Note: the PDK is modified. The flow below ran on IHP SG13G2 with a modified .lib file, in which the cells' delays, pin capacitances and power were randomly rescaled. The results are therefore not those of the original IHP SG13G2. The other PDK files (.lef, .gds, wire RC) are unchanged.

==> config.mk <==
export PLATFORM = ihp-sg13g2
export DESIGN_NAME = hazard_scoreboard
export DESIGN_NICKNAME = d
export VERILOG_FILES = /design/src/rtl/hazard_scoreboard.sv
export SDC_FILE = /design/constraint.sdc
export NUM_CORES = 1
export LEC_CHECK = 0
export BUFFER_PORTS_ARGS = -buffer_cell sg13g2_buf_2
export CAP_MARGIN = 10
export CORE_MARGIN = 25
export CORE_UTILIZATION = 25
export DETAILED_ROUTE_END_ITERATION = 8
export GPL_TIMING_DRIVEN = 0
export HOLD_SLACK_MARGIN = 0.05
export LIB_FILES = /design/modified/sg13g2_stdcell_typ_1p20V_25C.lib
export SLEW_MARGIN = 20
export SYNTH_ARGS = -nofsm -noshare
export SYNTH_HDL_FRONTEND = slang
export SYNTH_SLANG_ARGS = --single-unit
==> constraint.sdc <==
create_clock -name clk -period 4.5 [get_ports clk]
set_clock_uncertainty 0.2 [all_clocks]
set_input_delay 0.9 -clock clk [delete_from_list [all_inputs] [get_ports clk]]
set_output_delay 0.9 -clock clk [all_outputs]
set_load 0.05 [all_outputs]
==> src/rtl/hazard_scoreboard.sv <==
// ID/EX interlock: per-register countdown of in-flight multi-cycle producers,
// stalling ID on RAW against any pending source or WAW against a slower older write.
module hazard_scoreboard #(
  parameter int NREGS   = 32,
  parameter int IDX_W   = 5,
  parameter int NSRC    = 2,
  parameter int MAX_LAT = 3,
  parameter int LAT_W   = 2,
  parameter int CNT_W   = 16
) (
  input  logic                    clk,
  input  logic                    reset,
  input  logic                    id_valid,
  input  logic [NSRC*IDX_W-1:0]   id_rs_idx,
  input  logic [NSRC-1:0]         id_rs_used,
  input  logic [IDX_W-1:0]        id_rd_idx,
  input  logic                    id_rd_we,
  input  logic [LAT_W-1:0]        id_lat,
  input  logic                    pipe_freeze,
  input  logic                    flush,
  output logic                    HZ_U_stall,
  output logic [NSRC-1:0]         stall_src,
  output logic                    stall_waw,
  output logic [NREGS-1:0]        pending,
  output logic [CNT_W-1:0]        stall_cycles
);

  localparam logic [LAT_W:0] MAX_LAT_E = (LAT_W+1)'(MAX_LAT);

  logic [LAT_W-1:0] cnt [NREGS];
  logic [LAT_W:0]   lat_ext;
  logic [LAT_W-1:0] lat_c;
  logic [NSRC-1:0]  raw;
  logic             waw;
  logic             gate;
  logic             issue;
  logic             issue_wr;

  assign lat_ext = {1'b0, id_lat};
  assign lat_c   = (lat_ext > MAX_LAT_E) ? MAX_LAT_E[LAT_W-1:0] : id_lat;

  always_comb begin
    raw = '0;
    for (int k = 0; k < NSRC; k++) begin
      raw[k] = id_valid && id_rs_used[k] &&
               (id_rs_idx[k*IDX_W +: IDX_W] != '0) &&
               (cnt[id_rs_idx[k*IDX_W +: IDX_W]] != '0);
    end
  end

  // WAW only if the older write would land after this one
  assign waw = id_valid && id_rd_we && (id_rd_idx != '0) && (cnt[id_rd_idx] > lat_c);

  assign gate       = !flush && reset;
  assign HZ_U_stall = ((|raw) || waw) && gate;
  assign stall_src  = raw & {NSRC{gate}};
  assign stall_waw  = waw && gate;

  assign issue    = id_valid && !HZ_U_stall && !flush && !pipe_freeze;
  assign issue_wr = issue && id_rd_we && (id_rd_idx != '0) && (lat_c != '0);

  always_ff @(posedge clk) begin
    if (!reset) begin
      for (int r = 0; r < NREGS; r++) cnt[r] <= '0;
      stall_cycles <= '0;
    end else if (!pipe_freeze) begin
      for (int r = 1; r < NREGS; r++) begin
        if (issue_wr && (id_rd_idx == IDX_W'(r)))
          cnt[r] <= lat_c;
        else if (cnt[r] != '0)
          cnt[r] <= cnt[r] - LAT_W'(1);
      end
      if (HZ_U_stall && (stall_cycles != '1))
        stall_cycles <= stall_cycles + CNT_W'(1);
    end
  end

  always_comb begin
    pending = '0;
    for (int r = 1; r < NREGS; r++) pending[r] = (cnt[r] != '0);
  end

endmodule

==> ihp-sg13g2_excerpts/config.mk <==
# Some lines of ihp-sg13g2/config.mk
# A value set with ?= is a default, which the design's own settings replace.
export DONT_USE_CELLS += \
sg13g2_lgcp_1 \
sg13g2_sighold \
sg13g2_slgcp_1 \
sg13g2_dfrbp_2
export IO_PLACER_V ?= Metal2
export IO_PLACER_H ?= Metal3
export CORE_MARGIN ?= 17.5
export PLACE_DENSITY ?= 0.65
export MIN_ROUTING_LAYER    ?= Metal2
export MAX_ROUTING_LAYER    ?= Metal5
==> ihp-sg13g2_excerpts/tech.lef <==
# Some lines of ihp-sg13g2/lef/sg13g2_tech.lef
LAYER Metal2
  TYPE ROUTING ;
  DIRECTION VERTICAL ;
  PITCH 0.48 ;
  WIDTH 0.20 ;
END Metal2
LAYER Metal3
  TYPE ROUTING ;
  DIRECTION HORIZONTAL ;
  PITCH 0.42 ;
  WIDTH 0.20 ;
END Metal3
LAYER Metal4
  TYPE ROUTING ;
  DIRECTION VERTICAL ;
  PITCH 0.48 ;
  WIDTH 0.20 ;
END Metal4
LAYER Metal5
  TYPE ROUTING ;
  DIRECTION HORIZONTAL ;
  PITCH 0.42 ;
  WIDTH 0.20 ;
END Metal5
# Some lines of ihp-sg13g2/lef/sg13g2_stdcell.lef
SITE CoreSite
  CLASS CORE ;
  SIZE 0.48 BY 3.78 ;
END CoreSite
==> ihp-sg13g2_excerpts/setRC.tcl <==
# Some lines of ihp-sg13g2/setRC.tcl
# Resistance in kohm and capacitance in pF, per um of wire. Final timing uses extracted values instead.
set_layer_rc -layer Metal2 -resistance 2.53519E-03 -capacitance 1.69121E-04
set_layer_rc -layer Metal3 -resistance 1.54329E-03 -capacitance 1.82832E-04
set_layer_rc -layer Metal4 -resistance 6.31424E-04 -capacitance 1.66454E-04
set_layer_rc -layer Metal5 -resistance 6.84051E-04 -capacitance 8.57431E-05
set_wire_rc -signal -resistance 2.07259E-03 -capacitance 1.73072E-04
set_wire_rc -clock -resistance 2.48603E-03 -capacitance 1.44812E-04
==> ihp-sg13g2_excerpts/modified/cells.lib <==
/* Modified .lib (not the original IHP SG13G2 values) */
/* An excerpt, not the whole library; the values are the modified ones that the flow read. It holds,
   for a selection of cell families, the type with the most instances after synthesis of run 1. Some
   cells of the worst setup path after layout of run 1 are included. Delay tables are given for some
   arcs of that path, cut to the rows and columns near its slews and loads. Where several tables fit
   an arc's edges, the slowest sets its delay; tables that set no delay on this path are left out.
   The other tables are samples, cut to their first index points. Everything else is left out. */
/* /design/modified/sg13g2_stdcell_typ_1p20V_25C.lib (modified) */
library (sg13g2_stdcell_typ_1p20V_25C) {
  delay_model : table_lookup;
  capacitive_load_unit (1,pf);
  leakage_power_unit : "1pW";
  time_unit : "1ns";
  voltage_unit : "1V";
  nom_voltage : 1.2;
  power_lut_template (POWER_7x7ds1) {
    variable_1 : input_transition_time;
    variable_2 : total_output_net_capacitance;
  }
  lu_table_template (TIMING_DELAY_7x7ds1) {
    variable_1 : input_net_transition;
    variable_2 : total_output_net_capacitance;
  }
  power_lut_template (passive_POWER_7x1ds1) {
    variable_1 : input_transition_time;
  }
  cell (sg13g2_a21oi_1) {
    area : 9.072;
    cell_leakage_power : 187.742;
    pin (Y) {
      direction : "output";
      function : "!((A1*A2)+B1)";
      max_capacitance : 0.3;
    }
    pin (A1) {
      direction : "input";
      capacitance : 0.00217002;
    }
    pin (A2) {
      direction : "input";
      capacitance : 0.00219563;
    }
    pin (B1) {
      direction : "input";
      capacitance : 0.00207237;
    }
  }
  cell (sg13g2_a221oi_1) {
    area : 14.5152;
    pin (Y) {
      direction : "output";
      function : "!((A1*A2)+(B1*B2)+C1)";
      max_capacitance : 0.3;
      timing () {
        related_pin : "A1";
        timing_sense : negative_unate;
        timing_type : combinational;
        when : "(A2 * B1 * !B2 * !C1)";
        cell_rise (TIMING_DELAY_7x7ds1) {
          index_1 ("0.0186, 0.0966");
          index_2 ("0.001, 0.0234, 0.039");
          values ( \
            "0.107858, 0.310424, 0.44937", \
            "0.136488, 0.341178, 0.48047" \
          );
        }
      }
    }
    pin (A1) {
      direction : "input";
      capacitance : 0.00213592;
    }
    pin (A2) {
      direction : "input";
      capacitance : 0.00216178;
    }
    pin (B1) {
      direction : "input";
      capacitance : 0.00210566;
    }
    pin (B2) {
      direction : "input";
      capacitance : 0.00217482;
    }
    pin (C1) {
      direction : "input";
      capacitance : 0.00205625;
    }
  }
  cell (sg13g2_and2_1) {
    area : 9.072;
    cell_leakage_power : 220.176;
    pin (X) {
      direction : "output";
      function : "(A*B)";
      max_capacitance : 0.3;
      timing () {
        related_pin : "A";
        timing_sense : positive_unate;
        timing_type : combinational;
        cell_rise (TIMING_DELAY_7x7ds1) {
          index_1 ("0.0186, 0.0966, 0.174");
          index_2 ("0.001, 0.0234");
          values ( \
            "0.0583418, 0.118872", \
            "0.0866687, 0.148056", \
            "0.105258, 0.167372" \
          );
        }
      }
    }
    pin (A) {
      direction : "input";
      capacitance : 0.00170352;
    }
    pin (B) {
      direction : "input";
      capacitance : 0.0016992;
    }
  }
  cell (sg13g2_buf_1) {
    area : 7.2576;
    cell_leakage_power : 123.555;
    pin (X) {
      direction : "output";
      function : "A";
      max_capacitance : 0.3;
    }
    pin (A) {
      direction : "input";
      capacitance : 0.00187861;
    }
  }
  cell (sg13g2_buf_2) {
    area : 9.072;
    pin (X) {
      direction : "output";
      function : "A";
      max_capacitance : 0.6;
      timing () {
        related_pin : "A";
        timing_sense : positive_unate;
        timing_type : combinational;
        cell_fall (TIMING_DELAY_7x7ds1) {
          index_1 ("0.0186, 0.0966");
          index_2 ("0.0468, 0.078, 0.1296");
          values ( \
            "0.106634, 0.137204, 0.187211", \
            "0.13933, 0.169974, 0.21995" \
          );
        }
      }
    }
    pin (A) {
      direction : "input";
      capacitance : 0.00217399;
    }
  }
  cell (sg13g2_dfrbpq_1) {
    area : 48.9888;
    cell_leakage_power : 827.036;
    pin (Q) {
      direction : "output";
      function : "IQ";
      max_capacitance : 0.3;
      timing () {
        related_pin : "CLK";
        timing_sense : non_unate;
        timing_type : rising_edge;
        cell_rise (TIMING_DELAY_7x7ds1) {
          index_1 ("0.0186, 0.0966, 0.174");
          index_2 ("0.001, 0.0234");
          values ( \
            "0.165691, 0.234849", \
            "0.205516, 0.275284", \
            "0.232725, 0.302365" \
          );
        }
      }
    }
    pin (CLK) {
      direction : "input";
      capacitance : 0.00218805;
      internal_power () {
        rise_power (passive_POWER_7x1ds1) {
          index_1 ("0.0186, 0.0966");
          values ( \
            "0.0175644, 0.0169502" \
          );
        }
      }
    }
    pin (D) {
      direction : "input";
      capacitance : 0.0011215;
    }
    pin (RESET_B) {
      direction : "input";
      capacitance : 0.00401846;
    }
    ff (IQ,IQN) {
      clear : "RESET_B'";
      clocked_on : "CLK";
      next_state : "D";
    }
  }
  cell (sg13g2_inv_1) {
    area : 5.4432;
    cell_leakage_power : 120.966;
    pin (Y) {
      direction : "output";
      function : "!(A)";
      max_capacitance : 0.3;
      timing () {
        related_pin : "A";
        timing_sense : negative_unate;
        timing_type : combinational;
        cell_fall (TIMING_DELAY_7x7ds1) {
          index_1 ("0.0966, 0.174");
          index_2 ("0.001, 0.0234");
          values ( \
            "0.0523831, 0.155562", \
            "0.066537, 0.200501" \
          );
        }
      }
    }
    pin (A) {
      direction : "input";
      capacitance : 0.00206456;
    }
  }
  cell (sg13g2_mux2_1) {
    area : 18.144;
    cell_leakage_power : 497.605;
    pin (X) {
      direction : "output";
      function : "(!S*A0)+(S*A1)";
      max_capacitance : 0.3;
      internal_power () {
        related_pin : "S";
        rise_power (POWER_7x7ds1) {
          index_1 ("0.0186, 0.0966");
          index_2 ("0.001, 0.0234");
          values ( \
            "0.0084414, 0.00879535", \
            "0.00835645, 0.00869246" \
          );
        }
      }
    }
    pin (A0) {
      direction : "input";
      capacitance : 0.002002;
    }
    pin (A1) {
      direction : "input";
      capacitance : 0.00207692;
    }
    pin (S) {
      direction : "input";
      capacitance : 0.00363622;
    }
  }
  cell (sg13g2_mux4_1) {
    area : 38.1024;
    pin (X) {
      direction : "output";
      function : "(A0*(!S0*!S1))+(A1*(S0*!S1))+(A2*(!S0*S1))+(A3*(S0*S1))";
      max_capacitance : 0.3;
      timing () {
        related_pin : "S0";
        timing_sense : negative_unate;
        timing_type : combinational;
        when : "(A2 * !A3 * S1)";
        cell_fall (TIMING_DELAY_7x7ds1) {
          index_1 ("0.0966, 0.174, 0.3294");
          index_2 ("0.001, 0.0234, 0.039");
          values ( \
            "0.365708, 0.49176, 0.554681", \
            "0.405109, 0.531024, 0.593262", \
            "0.463083, 0.5887, 0.650685" \
          );
        }
      }
    }
    pin (A0) {
      direction : "input";
      capacitance : 0.00200333;
    }
    pin (A1) {
      direction : "input";
      capacitance : 0.00198701;
    }
    pin (A2) {
      direction : "input";
      capacitance : 0.00200236;
    }
    pin (A3) {
      direction : "input";
      capacitance : 0.00204682;
    }
    pin (S0) {
      direction : "input";
      capacitance : 0.00593912;
    }
    pin (S1) {
      direction : "input";
      capacitance : 0.003613;
    }
  }
  cell (sg13g2_nand3_1) {
    area : 9.072;
    cell_leakage_power : 132.521;
    pin (Y) {
      direction : "output";
      function : "!(A*B*C)";
      max_capacitance : 0.3;
    }
    pin (A) {
      direction : "input";
      capacitance : 0.0025054;
    }
    pin (B) {
      direction : "input";
      capacitance : 0.00261826;
    }
    pin (C) {
      direction : "input";
      capacitance : 0.00259188;
    }
  }
  cell (sg13g2_nand4_1) {
    area : 10.8864;
    pin (Y) {
      direction : "output";
      function : "!(A*B*C*D)";
      max_capacitance : 0.3;
      timing () {
        related_pin : "C";
        timing_sense : negative_unate;
        timing_type : combinational;
        cell_rise (TIMING_DELAY_7x7ds1) {
          index_1 ("0.0186, 0.0966");
          index_2 ("0.001, 0.0234, 0.039");
          values ( \
            "0.0461149, 0.135065, 0.195202", \
            "0.0892722, 0.195397, 0.256753" \
          );
        }
      }
    }
    pin (A) {
      direction : "input";
      capacitance : 0.0024978;
    }
    pin (B) {
      direction : "input";
      capacitance : 0.002619;
    }
    pin (C) {
      direction : "input";
      capacitance : 0.00263529;
    }
    pin (D) {
      direction : "input";
      capacitance : 0.00260943;
    }
  }
  cell (sg13g2_nor2_1) {
    area : 7.2576;
    cell_leakage_power : 110.288;
    pin (Y) {
      direction : "output";
      function : "!(A+B)";
      max_capacitance : 0.3;
      timing () {
        related_pin : "B";
        timing_sense : negative_unate;
        timing_type : combinational;
        cell_fall (TIMING_DELAY_7x7ds1) {
          index_1 ("0.0186, 0.0966");
          index_2 ("0.001, 0.0234");
          values ( \
            "0.0210612, 0.070791", \
            "0.0414686, 0.11499" \
          );
        }
      }
      internal_power () {
        related_pin : "B";
        rise_power (POWER_7x7ds1) {
          index_1 ("0.0186, 0.0966, 0.174");
          index_2 ("0.001, 0.0234, 0.039");
          values ( \
            "0.00180351, 0.00214083, 0.00214286", \
            "0.00173615, 0.00193633, 0.001965", \
            "0.00186057, 0.00191847, 0.00193384" \
          );
        }
      }
    }
    pin (A) {
      direction : "input";
      capacitance : 0.00297987;
    }
    pin (B) {
      direction : "input";
      capacitance : 0.00286068;
    }
  }
  cell (sg13g2_o21ai_1) {
    area : 9.072;
    cell_leakage_power : 174.763;
    pin (Y) {
      direction : "output";
      function : "!((A1+A2)*B1)";
      max_capacitance : 0.3;
      timing () {
        related_pin : "B1";
        timing_sense : negative_unate;
        timing_type : combinational;
        when : "(!A1 * A2)";
        cell_fall (TIMING_DELAY_7x7ds1) {
          index_1 ("0.0186, 0.0966");
          index_2 ("0.001, 0.0234, 0.039");
          values ( \
            "0.0280899, 0.115387, 0.17451", \
            "0.0472132, 0.151713, 0.211725" \
          );
        }
      }
    }
    pin (A1) {
      direction : "input";
      capacitance : 0.00310183;
    }
    pin (A2) {
      direction : "input";
      capacitance : 0.00307335;
    }
    pin (B1) {
      direction : "input";
      capacitance : 0.00295286;
    }
  }
  cell (sg13g2_or2_1) {
    area : 9.072;
    cell_leakage_power : 222.896;
    pin (X) {
      direction : "output";
      function : "(A+B)";
      max_capacitance : 0.3;
      timing () {
        related_pin : "A";
        timing_sense : positive_unate;
        timing_type : combinational;
        cell_rise (TIMING_DELAY_7x7ds1) {
          index_1 ("0.0186, 0.0966, 0.174");
          index_2 ("0.001, 0.0234");
          values ( \
            "0.0518574, 0.112554", \
            "0.086048, 0.147226", \
            "0.108097, 0.170075" \
          );
        }
      }
    }
    pin (A) {
      direction : "input";
      capacitance : 0.00222187;
    }
    pin (B) {
      direction : "input";
      capacitance : 0.00206741;
    }
  }
  cell (sg13g2_tiehi) {
    area : 7.2576;
    cell_leakage_power : 107.422;
    pin (L_HI) {
      direction : "output";
      function : "1";
    }
  }
}
The following results are with the modified .lib, not the original.
After elaboration in Yosys (flattened, before gate mapping)
Memories as Yosys holds them, arrays and structs flattened.
Cells that the tools add are included.
{ "op_classes": {"n_reduce_logical": 93, "bitwise": 64, "order_cmp": 2, "n_eq_ne": 32, "add_sub_neg": 32, "mux": 343} }
{ "op_table": {"columns": ["operator", "count"], "rows": [
  ["$mux 1", 280],
  ["$mux 2", 63],
  ["$eq 5x5->1 const B", 16],
  ["$reduce_bool 2->1", 34],
  ["$or 1x1->1", 62],
  ["$sub 2x1->2 const B", 31],
  ["$logic_and 1x1->1", 50],
  ["$eq 5x4->1 const B", 8],
  ["$eq 5x3->1 const B", 4],
  ["$add 16x1->16 const B", 1],
  ["$ne 16x16->1 const B", 1],
  ["$reduce_bool 5->1", 3],
  ["$eq 5x2->1 const B", 2],
  ["$eq 5x1->1 const B", 1],
  ["$logic_not 1->1", 3],
  ["$and 2x2->2", 1],
  ["$gt 2x2->1", 1],
  ["$gt 2x2->1 const B", 1],
  ["$reduce_and 2->1", 1],
  ["$reduce_or 2->1", 1],
  ["$logic_or 1x1->1", 1],
  ["$not 1->1", 1]
]} }
{ "totals": {"elab_cells": 568, "mem_count": 1, "reg_bits": 16, "output_inout_bits": 52, "ramBits": 64, "in_bits": 25} }
{ "memory_table": {"columns": ["memory", "words", "width", "read_ports", "rd_clocked_by_memory_dff", "write_ports", "line", "rtl"], "rows": [
  ["cnt", 32, 2, 34, 0, 32, "30", "logic [LAT_W-1:0] cnt [NREGS];"]
]} }

Logic depth before layout (Yosys ltp)
Gate-level depths: netlist of run 1.
{ "depth": {"word_depth": 20, "mapped_depth": 14, "ltp_nobuf": 9} }

Worst setup path before layout of run 1
Ideal clock, no wire load.
{ "synth_path": {"path_kind": "input -> output", "start": "input id_rs_idx[1]", "end": "output HZ_U_stall", "cell_stages": 11, "required_time_ns": 3.400, "arrival_time_ns": 2.422, "n_path_buf": 5, "setup_slack_ns": 0.978, "cell_sequence": "buf_2 mux2_1 mux4_1 nor3_1 a221oi_1 buf_1 a221oi_1 buf_4 buf_8 buf_2 inv_1"} }
{ "synth_between": {"elab_chain_len": 6, "word_cells_on_any_way": 8, "classes_between": "reduce/logical (7); memory (1)"} }
{ "synth_lines": {"columns": ["element", "line", "rtl"], "rows": [
  ["from (decl)", "14", "input logic [NSRC*IDX_W-1:0] id_rs_idx,"],
  ["$mem_v2 32x2 or $reduce_bool 5->1 (tied branches)", null, null],
  ["$reduce_bool 2->1 or $logic_and 1x1->1 (tied branches)", "47, 45", null],
  ["$logic_and 1x1->1 *", "46", "(id_rs_idx[k*IDX_W +: IDX_W] != '0) &&"],
  ["$reduce_or 2->1 *", "55", "assign HZ_U_stall = ((|raw) || waw) && gate;"],
  ["$logic_or 1x1->1 *", "55", null],
  ["$logic_and 1x1->1 *", "55", null],
  ["to (decl)", "21", "output logic HZ_U_stall,"]
]} }
Mark *: on every way between the ends. The rest lies on a longest branch, timed or not.

Worst setup path after layout of run 1
{ "layout_path": {"start": "input id_rd_idx[0]", "end": "output HZ_U_stall"} }
{ "layout_between": {"elab_chain_len": 5, "word_cells_on_any_way": 7, "classes_between": "order compare (1); reduce/logical (5); memory (1)"} }
{ "layout_lines": {"columns": ["element", "line", "rtl"], "rows": [
  ["from (decl)", "16", "input logic [IDX_W-1:0] id_rd_idx,"],
  ["$mem_v2 32x2 or $reduce_bool 5->1 (tied branches)", null, null],
  ["$gt 2x2->1 or $logic_and 1x1->1 (tied branches)", "52", "assign waw = id_valid && id_rd_we && (id_rd_idx != '0) && (cnt[id_rd_idx] > lat_c);"],
  ["$logic_and 1x1->1 *", "52", null],
  ["$logic_or 1x1->1 *", "55", null],
  ["$logic_and 1x1->1 *", "55", null]
]} }
Marked as above.

Cells and area after synthesis of run 1, for the excerpt's cell types
{ "synth_cell_usage": {"columns": ["lib_cell", "count", "area_um2"], "rows": [
  ["nor2_1", 83, 602.4],
  ["mux2_1", 80, 1451.5],
  ["dfrbpq_1", 78, 3821.1],
  ["inv_1", 50, 272.2],
  ["or2_1", 44, 399.2],
  ["a21oi_1", 43, 390.1],
  ["buf_1", 37, 268.5],
  ["o21ai_1", 31, 281.2],
  ["nand3_1", 25, 226.8],
  ["mux4_1", 24, 914.5],
  ["nand4_1", 22, 239.5],
  ["buf_2", 21, 190.5],
  ["and2_1", 18, 163.3],
  ["a221oi_1", 7, 101.6],
  ["tiehi", 1, 7.3],
  ["types not in the excerpt (20)", 147, 1676.3],
  ["all cells", 711, 11005.9]
]} }

Slew, load and delay along the final worst setup path of run 1
Extracted parasitics: loads include the wires, and delays are computed at the effective capacitance, not at the whole load.
{ "layout_path_start": {"path_kind": "input -> output", "input_arrival_ns": 0.9000} }
{ "layout_path_arcs": {"columns": ["lib_cell", "pins", "edge_in_out", "wire_delay_in_ns", "in_slew_ns", "output_load_pF", "arc_delay_ns", "out_arrival_ns"], "rows": [
  ["buf_16", "A -> X", "rise -> rise", 0.0003, 0.0006, 0.0572, 0.0500, 0.9503],
  ["buf_16", "A -> X", "rise -> rise", 0.0024, 0.0232, 0.0408, 0.0571, 1.0098],
  ["buf_2", "A -> X", "rise -> rise", 0.0008, 0.0207, 0.0926, 0.1648, 1.1753],
  ["buf_4", "A -> X", "rise -> rise", 0.0035, 0.1683, 0.0161, 0.1329, 1.3118],
  ["buf_2", "A -> X", "rise -> rise", 0.0000, 0.0344, 0.0619, 0.1344, 1.4462],
  ["mux4_1", "S0 -> X", "rise -> fall", 0.0008, 0.1152, 0.0091, 0.4205, 1.8675],
  ["nor3_1", "B -> Y", "fall -> rise", 0.0002, 0.0870, 0.0041, 0.1163, 1.9840],
  ["nor2_1", "B -> Y", "rise -> fall", 0.0000, 0.0945, 0.0093, 0.0680, 2.0519],
  ["nand4_1", "C -> Y", "fall -> rise", 0.0002, 0.0496, 0.0050, 0.0805, 2.1326],
  ["o21ai_1", "B1 -> Y", "rise -> fall", 0.0000, 0.0849, 0.0068, 0.0710, 2.2036],
  ["a221oi_1", "A1 -> Y", "fall -> rise", 0.0000, 0.0564, 0.0049, 0.1570, 2.3606],
  ["buf_4", "A -> X", "rise -> rise", 0.0001, 0.1314, 0.0428, 0.1398, 2.5005],
  ["buf_8", "A -> X", "rise -> rise", 0.0002, 0.0527, 0.0214, 0.0699, 2.5705],
  ["buf_1", "A -> X", "rise -> rise", 0.0003, 0.0220, 0.0427, 0.1477, 2.7185],
  ["buf_2", "A -> X", "rise -> rise", 0.0012, 0.1557, 0.0132, 0.1141, 2.8338],
  ["buf_1", "A -> X", "rise -> rise", 0.0001, 0.0369, 0.0401, 0.1476, 2.9814],
  ["inv_1", "A -> Y", "rise -> fall", 0.0003, 0.1464, 0.0077, 0.0983, 3.0801],
  ["buf_2", "A -> X", "fall -> fall", 0.0001, 0.0681, 0.0546, 0.1342, 3.2144]
]} }
{ "layout_path_end": {"arrival_time_ns": 3.2156, "required_time_ns": 3.4000, "setup_slack_ns": 0.1844} }

The following results are with the modified .lib, not the original.
==> results.cfg, run 1 <==
[min_path]
hold_class = flop to flop

[sta]
fanout_violations = 1
drv_slew = 0
period_minus_slack_ps = 4320
holdWs_ps = 132
hold_viol_final = 0
worst_slew_pin_slew_ps = 410
fmax_mhz = 232
max_slew_margin_pct = 83.6
fin_crit_sh_pct = 95.9
setup_viol = 0
rsz0062_at_grt = no

[worst_setup_path]
slowest_delay_ps = 420
path_buf_inv = 12
cpMostUsedCell = buf_2
path_class = primary input to output pin
cp_cell_sequence = buf_16 -> buf_16 -> buf_2 -> buf_4 -> buf_2 -> mux4_1 -> nor3_1 -> nor2_1 -> nand4_1 -> o21ai_1 -> a221oi_1 -> buf_4 -> buf_8 -> buf_1 -> buf_2 -> buf_1 -> inv_1 -> buf_2
slowest_stage = mux4_1
startpoint_type = primary input
path_max_fanout = 8
endpoint_kind = output pin
path_delay_family = buffers and inverters
crit_required_ps = 3400
arrival_ps = 3220

[placed_design]
placed_area_mm2 = 0.0125
routabilityCongestion = 0.494
portBuffers = 64
dp_hpwl_mm = 25.8

[power]
leakage_uw = 3.54
power_density_mw_per_mm2 = 193
vdd_drop_max_v = 0.00547

[drt]
viasPerCell = 6.42
wl_per_cell_um = 34.2
drc = 0
finalWirelength_mm = 31.5
drtIter0Drc = 401
first_pass_iters = 4
vias = 5903
ant_nets = 0

[clock_network]
cts.clk_slew.worst_paths_ps = 20
clock_sink_count = 78
clkLatencyLatePin_ps = 240
clockRootBuffer = buf_8
cts_tree = built
cts_buffers = 17
postCtsSetupBuffers = 0
clock_path_buffers = 2
cts_max_level = 4

[yosys]
ys_types = 35
synth_compound_area_share_pct = 7.98
synthCells = 711
yosys.area_share.simple_pct = 26.4
syn_area_per_cell_um2 = 15.5
synth_comb_area_leader = simple AND/OR/NAND/NOR gates
synth-seq-area-share_pct = 34.7
synth_warnings = 1
syn_area_mm2 = 0.0110
synth_seq_cells = 78
synthMuxAreaShare_pct = 21.5
synth_xor_area_share_pct = 0

[floorplanning]
fp.dieH_um = 260
ios = 77
rows = 55
die_x_um = 260
dieArea_mm2 = 0.0675
core-area_mm2 = 0.0435
initial_utilization_pct = 25.3
num_tap_cells = 0

[layout]
fin_nets = 944
drive_above_1_share_pct = 13.3
antenna_cells = 0
fin_area_mm2 = 0.0133
syn2layout_area_growth_pct = 20.6

[global_routing]
grt_max_degree = 17
antenna_found_initial = 0
grt_pass1_wl_mm = 46.0
overflow = 0
grt_pass1_vias = 5920
grtUsageTotal_pct = 6.12

[flow_run]
maxCapViolations = 0

[run_status]
violations = max-fanout violations
outcome = finished with violations
[tightest hold or removal path, delay by kind of cell, from the launching register on]
family             cells  cell delay [ps]
AOI/OAI and AO/OA      2               90
DFF                    1              200
[registers in the layout, indices dropped and copies added, names as in the netlist]
signal        count
cnt              62
stall_cycles     16
[layout by cell type (no fill, tap or decap), types with 2 or more instances in the layout]
cell,netlist,routed
and2_1,18,18
mux4_1,24,24
tiehi,1,78
a221oi_1,7,7
buf_16,4,20
mux2_1,80,80
and4_1,2,2
nand3_1,25,25
buf_2,21,91
nor2_1,83,83
a22oi_1,6,6
nand2b_1,7,7
a21o_1,2,2
inv_1,50,50
nor4_1,2,2
buf_1,37,81
nand4_1,22,22
or3_1,16,16
a21oi_1,43,43
buf_4,4,4
dfrbpq_1,78,78
or2_1,44,44
nor2b_1,8,8
nand3b_1,4,4
o21ai_1,31,31
nor3_1,52,52
and3_1,16,16
nand2_1,16,16
buf_8,2,3
[report_power, final]
group / switching (uW) / internal [uW]
registers: 0.427 / 1500
clock network: 209 / 697
logic: 83.0 / 70.8
[cell usage after synthesis (all sizes together)]
cell type / number / area (um2)
inv: 51 / 279
or3: 16 / 203
and3: 16 / 203
a21o: 2 / 25.4
nand4: 22 / 240
nor2: 83 / 602
dfrbpq: 78 / 3820
nor3: 52 / 472
and4: 2 / 29.0
mux2: 80 / 1450
nand3b: 4 / 50.8
buf: 68 / 746
o21ai: 31 / 281
mux4: 24 / 914
nand2: 17 / 127
a221oi: 7 / 102
tiehi: 1 / 7.26
or4: 1 / 14.5
nand2b: 7 / 63.5
tielo: 1 / 7.26
nand3: 25 / 227
a22oi: 6 / 65.1
nor2b: 9 / 85.3
a21oi: 44 / 405
nor4: 2 / 21.8
or2: 44 / 399
and2: 18 / 163
[timing repair]
item / 4_1_cts / 5_1_grt
hold endpoints to repair: 0 / 0
gates resized for setup: 1 / 3
hold buffers: 0 / 0
endpoints found under the setup margin: 1 / 1
[path summary, 6_finish.rpt]
| check | from | cells past startpoint | end | slack (ps) |
|---|---|---|---|---|
| worst max-delay path | id_rd_idx[0] | 18 | HZ_U_stall | 180 |
| worst min-delay path | stall_cycles[12]$_SDFFE_PN0P_ | 2 | stall_cycles[12]$_SDFFE_PN0P_ | 130 |
| worst min register to register | stall_cycles[12]$_SDFFE_PN0P_ | 2 | stall_cycles[12]$_SDFFE_PN0P_ | 130 |
| worst max register to register | cnt[4][0]$_SDFFCE_PN0P_ | 15 | cnt[27][0]$_SDFFCE_PN0P_ | 1620 |
[routing by layer]
| metal | GRT usage, % | routed length, um |
|---|---|---|
| Metal2 | 14.5 | 15600 |
| Metal3 | 10.0 | 14000 |
| Metal4 | 0.372 | 1700 |
| Metal5 | 0.0303 | 101 |
[final cells by class]
class | count | area, um2
Inverter | 51 | 279
Timing Repair Buffer | 112 | 936
Buffer | 68 | 746
Sequential cell | 78 | 3820
Fill cell | 2942 | 30200
Tie cell | 79 | 573
Multi-Input combinational cell | 512 | 6150
Clock buffer | 19 | 767
[kinds of logic (layout without fill, tap and decap cells)]
group / Yosys count / count (layout)
AOI/OAI and AO/OA: 90 / 90
buffers and inverters: 119 / 250
DFF: 78 / 78
muxes: 104 / 104
other: 2 / 79
and+or+nand+nor: 318 / 318
[per-stage QoR]
stage | util, % | power, uW | setup TNS [ps] | worst slack [ps] | cells
2_1_floorplan | - | 1610 | 0 | 978 | 788
3_3_place_gp | 27.9 | 1640 | 0 | 694 | 852
3_5_place_dp | 28.7 | 1660 | -93.0 | -93.0 | 900
4_1_cts | 30.5 | 2560 | 0 | 58.9 | 919
5_1_grt | 30.5 | 2610 | 0 | 12.9 | 919
6_report | 30.5 | 2560 | 0 | 184 | 919
No activity file was read; power rests on OpenSTA's default activity.
==> inputs of run 2 (changes only) <==
Settings changed: CTS_BUF_LIST from default to sg13g2_buf_16.
The following results are with the modified .lib, not the original.
==> run 2 against run 1 <==
  * The flow still finishes with violations (max-fanout violations)
  * Worst hold slack got worse by 0.63 ps
  * Non-clock buffer count unchanged
  * Register-to-register slack improved by 40 ps
  * Largest power group unchanged
==> results.cfg, run 2 (synthesized netlist as in run 1, its figures left out) <==
[run_status]
outcome = finished with violations
violations = max-fanout violations

[power]
leakage_uw = 3.54
power_density_mw_per_mm2 = 194
p_total_uw = 2570
vdd_drop_max_v = 0.00132

[layout]
mostFrequentLayoutCell = buf_2
ff_latch_area_mm2 = 0.00382
drive_above_1_share_pct = 13.1
fill_cells = 2940
syn2layout_area_growth_pct = 20.7
regMostFlops = cnt
stdcell_count = 919
multi_input_area_mm2 = 0.00615
antenna_cells = 0
largest_reg_flops = 62
fin_util_pct = 30.5
largestRegisters = cnt x62, stall_cycles x16
final_cell_mix = buf_2, nor2_1, buf_1
fin_nets = 944

[floorplanning]
ios = 77
rows = 55
core-area_mm2 = 0.0435
initial_utilization_pct = 25.3
fp.dieH_um = 260
num_tap_cells = 0
dieArea_mm2 = 0.0675
die_x_um = 260

[worst_setup_path]
reg2reg_depth = 15
rr_startpoint = cnt[4][0]$_SDFFCE_PN0P_
endpoint_kind = output pin
path_class = primary input to output pin
crit_required_ps = 3400
path_max_fanout = 8
arrival_ps = 3210
crit_path_start = id_rd_idx[0]
startpoint_type = primary input

[min_path]
hold_class = flop to flop
min_path_cells = 2
hold_path_startpoint = stall_cycles[12]$_SDFFE_PN0P_

[flow_run]
maxCapViolations = 0

[sta]
fin_crit_sh_pct = 95.8
setup_viol = 0
fanout_violations = 1
tns_ps = 0
hold_viol_final = 0
period_minus_slack_ps = 4310
rsz0062_at_grt = no
setup_slack_ps = 188
drv_slew = 0
max_slew_margin_pct = 84.5
worst_slew_pin_slew_ps = 388
fmax_mhz = 232

[clock_network]
cts_max_level = 4
clock_path_buffers = 2
clock_sink_count = 78
cts.clk_slew.worst_paths_ps = 20
postCtsSetupBuffers = 0
cts_buffers = 17
clkLatencyLatePin_ps = 180
cts_tree = built
clockRootBuffer = buf_16
ctsHoldBuffers = 0

[global_routing]
grt_pass1_wl_mm = 46.0
grt_pass1_vias = 5919
grtUsageTotal_pct = 6.13
grt_max_degree = 17
antenna_found_initial = 0
overflow = 0

[drt]
vias = 5907
ant_nets = 0
drtIter0Drc = 401
viasPerCell = 6.43
finalWirelength_mm = 31.4
drc = 0
first_pass_iters = 5
wl_per_cell_um = 34.2

[placed_design]
pre_cts_ws_ps = -93.0
routabilityCongestion = 0.494
dp_cells = 900
dp_hpwl_mm = 25.8
portBuffers = 64
[run 2: changes by cell type in the layout (fill, tap and decap cells not counted), sizes merged]
cell,change
buf,-2
inv,+2
[run 2: critical path, cell delays in order]
cell	delay, ps
buf_16	50
buf_16	60
buf_2	170
buf_4	130
buf_2	130
mux4_1	430
nor3_1	120
nor2_1	70
nand4_1	80
o21ai_1	70
a221oi_1	150
buf_4	140
buf_8	70
buf_1	140
buf_2	110
buf_1	150
inv_1	100
buf_2	130
[run 2: stage by stage]
step / hold WS [ps] / cell area [um2]
6_report: 132 / 13300
5_1_grt: 169 / 13300
4_1_cts: 134 / 13300
3_5_place_dp: 128 / 12500
3_3_place_gp: 116 / 12100
2_1_floorplan: 146 / 11600
[run 2: power by group]
part / total, uW / switching [uW] / internal (uW)
Combinational: 154 / 82.7 / 70.8
Sequential: 1500 / 0.430 / 1500
Clock: 919 / 206 / 709
Total: 2570 / 290 / 2280
[run 2: final timing paths]
path	end	slack (ps)
setup reg to reg	cnt[27][0]$_SDFFCE_PN0P_	1660
setup / recovery	HZ_U_stall	190
hold / removal	stall_cycles[12]$_SDFFE_PN0P_	130
hold reg to reg	stall_cycles[12]$_SDFFE_PN0P_	130
[run 2: area by class of cell]
| type | count | area share [%] |
|---|---|---|
| inverter | 51 | 2.10 |
| tie | 79 | 4.32 |
| timing repair buffer | 112 | 7.05 |
| buffer | 68 | 5.61 |
| sequential | 78 | 28.8 |
| clock buffer | 17 | 5.81 |
| multi-input combinational | 512 | 46.3 |
| clock inverter | 2 | 0.0820 |
[run 2: layer usage]
metal / global-route usage (%) / routed length [um] / vias up
Metal5: 0.0303 / 151 / -
Metal4: 0.372 / 1940 / 12
Metal3: 10.2 / 14000 / 262
Metal2: 14.4 / 15300 / 2727
Metal1: - / - / 2906
[run 2: what timing repair did]
action                     in CTS  in global routing
setup endpoints to repair       1                  1
resized for setup               1                  3
pin swaps                       0                  0
==> inputs of run 3 (changes only) <==
Settings changed: REMOVE_ABC_BUFFERS from default to 1.
The following results are with the modified .lib, not the original.
==> run 3 against run 2 <==
  * The run still ends with max-fanout violations unresolved
  * Setup slack worse by 25 ps
  * Global-route usage down 0.62 points
  * Final cell count down 2.8%
  * Sequential cell count is the same
  * Core utilization is 0.97 points lower
  * Power fell by 0.66%
  * Die area unchanged
  * Register-to-register slack better by 60 ps
  * Critical path depth fell by 3
  * Via count decreased by 4.8%
  * Critical endpoint unchanged
  * Highest routed layer unchanged
==> results.cfg, run 3 (synthesized netlist as in run 1, its figures left out) <==
[run_status]
outcome = finished with violations
violations = max-fanout violations

[drt]
vias = 5623
finalWirelength_mm = 28.7
drtIter0Drc = 379
ant_nets = 0
first_pass_iters = 5
viasPerCell = 6.30
wl_per_cell_um = 32.1
drc = 0

[sta]
max_slew_margin_pct = 82.6
hold_viol_final = 0
rsz0062_at_grt = no
fin_crit_sh_pct = 96.4
fanout_violations = 1
worst_slew_pin_slew_ps = 437
setup_viol = 0
fmax_mhz = 231
setup_slack_ps = 163
period_minus_slack_ps = 4340
drv_slew = 0

[worst_setup_path]
crit_required_ps = 3400
startpoint_type = primary input
crit_path_start = id_rd_idx[0]
path_max_fanout = 8
r2r-end = cnt[15][1]$_SDFFCE_PN0P_
endpoint_kind = output pin
arrival_ps = 3240
r2r_setup_slack_ps = 1720
reg2reg_depth = 12
cp-endpoint = HZ_U_stall
path_class = primary input to output pin
rr_startpoint = cnt[5][0]$_SDFFCE_PN0P_

[layout]
largestRegisters = cnt x62, stall_cycles x16
final_cell_mix = nor2_1, mux2_1, dfrbpq_1, tiehi, buf_1
fin_nets = 918
drive_above_1_share_pct = 10.9
largest_reg_flops = 62
antenna_cells = 0
regMostFlops = cnt
mostFrequentLayoutCell = nor2_1
stdcell_count = 893
syn2layout_area_growth_pct = 16.8
fin_area_mm2 = 0.0129

[clock_network]
clock_sink_count = 78
cts_max_level = 4
clock_path_buffers = 2
cts.repair.resized = 0
clockRootBuffer = buf_16
cts_buffers = 17
postCtsSetupBuffers = 0
cts.clk_slew.worst_paths_ps = 20
clkLatencyLatePin_ps = 170
ctsHoldBuffers = 0
cts_tree = built

[power]
p_total_uw = 2550
vdd_drop_max_v = 0.00388
power_density_mw_per_mm2 = 199
leakage_uw = 3.58

[global_routing]
antenna_found_initial = 0
grtUsageTotal_pct = 5.51
grt_pass1_vias = 5610
grt_pass1_wl_mm = 41.8
overflow = 0
grt_max_degree = 17

[floorplanning]
rows = 55
num_tap_cells = 0
fp.dieH_um = 260
dieArea_mm2 = 0.0675
initial_utilization_pct = 25.3
core-area_mm2 = 0.0435
die_x_um = 260
ios = 77

[placed_design]
portBuffers = 75
pre_cts_ws_ps = 143
routabilityCongestion = 0.496
dp_cells = 874
placed_area_mm2 = 0.0121
dp_hpwl_mm = 23.3

[flow_run]
maxCapViolations = 0

[min_path]
hold_class = flop to flop
[run 3: report_power, final]
part / internal, uW / total [uW] / switching, uW
clock: 710 / 923 / 209
sequential: 1500 / 1500 / 0.420
combinational: 56.7 / 133 / 76.1
total: 2260 / 2550 / 286
[run 3: per-stage QoR]
step	TNS [ps]	utilization, %	hold slack [ps]
3_5_place_dp	0	27.7	121
4_1_cts	0	29.5	127
6_report	0	29.6	124
5_1_grt	0	29.6	153
3_3_place_gp	-109730	26.4	115
2_1_floorplan	-670	-	147
[run 3: critical path: stages]
cell and delay (ps):
buf_2 50, buf_1 160, buf_1 220, mux4_1 470, nand2b_1 140, nand3_1 140
nand3_1 120, a221oi_1 110, a221oi_1 180, buf_1 140, buf_1 130, buf_1 160
buf_1 130, inv_1 70, buf_2 130
[run 3: area by class of cell]
class | count | area (um2)
Timing Repair Buffer | 154 | 1260
Clock buffer | 17 | 771
Multi-Input combinational cell | 512 | 6150
Tie cell | 79 | 573
Clock inverter | 2 | 10.9
Sequential cell | 78 | 3820
Inverter | 51 | 283
Fill cell | 2969 | 30600
[run 3: worst min-delay path by stage]
stage                                              from                             to  cells after the start
final                     stall_cycles[12]$_SDFFE_PN0P_  stall_cycles[12]$_SDFFE_PN0P_                      2
after global routing      stall_cycles[12]$_SDFFE_PN0P_  stall_cycles[12]$_SDFFE_PN0P_                      2
after CTS                 stall_cycles[12]$_SDFFE_PN0P_  stall_cycles[12]$_SDFFE_PN0P_                      2
after detailed placement  stall_cycles[12]$_SDFFE_PN0P_  stall_cycles[12]$_SDFFE_PN0P_                      2
after global placement    stall_cycles[10]$_SDFFE_PN0P_  stall_cycles[10]$_SDFFE_PN0P_                      2
after floorplan                 cnt[1][0]$_SDFFCE_PN0P_        cnt[1][0]$_SDFFCE_PN0P_                      2
[run 3: routing by layer]
| layer | GRT usage, % | vias to the layer above | wire [um] |
|---|---|---|---|
| Metal1 | - | 2854 | - |
| Metal2 | 13.7 | 2606 | 15100 |
| Metal3 | 8.75 | 157 | 12400 |
| Metal4 | 0.0315 | 6 | 1050 |
| Metal5 | 0 | - | 43 |
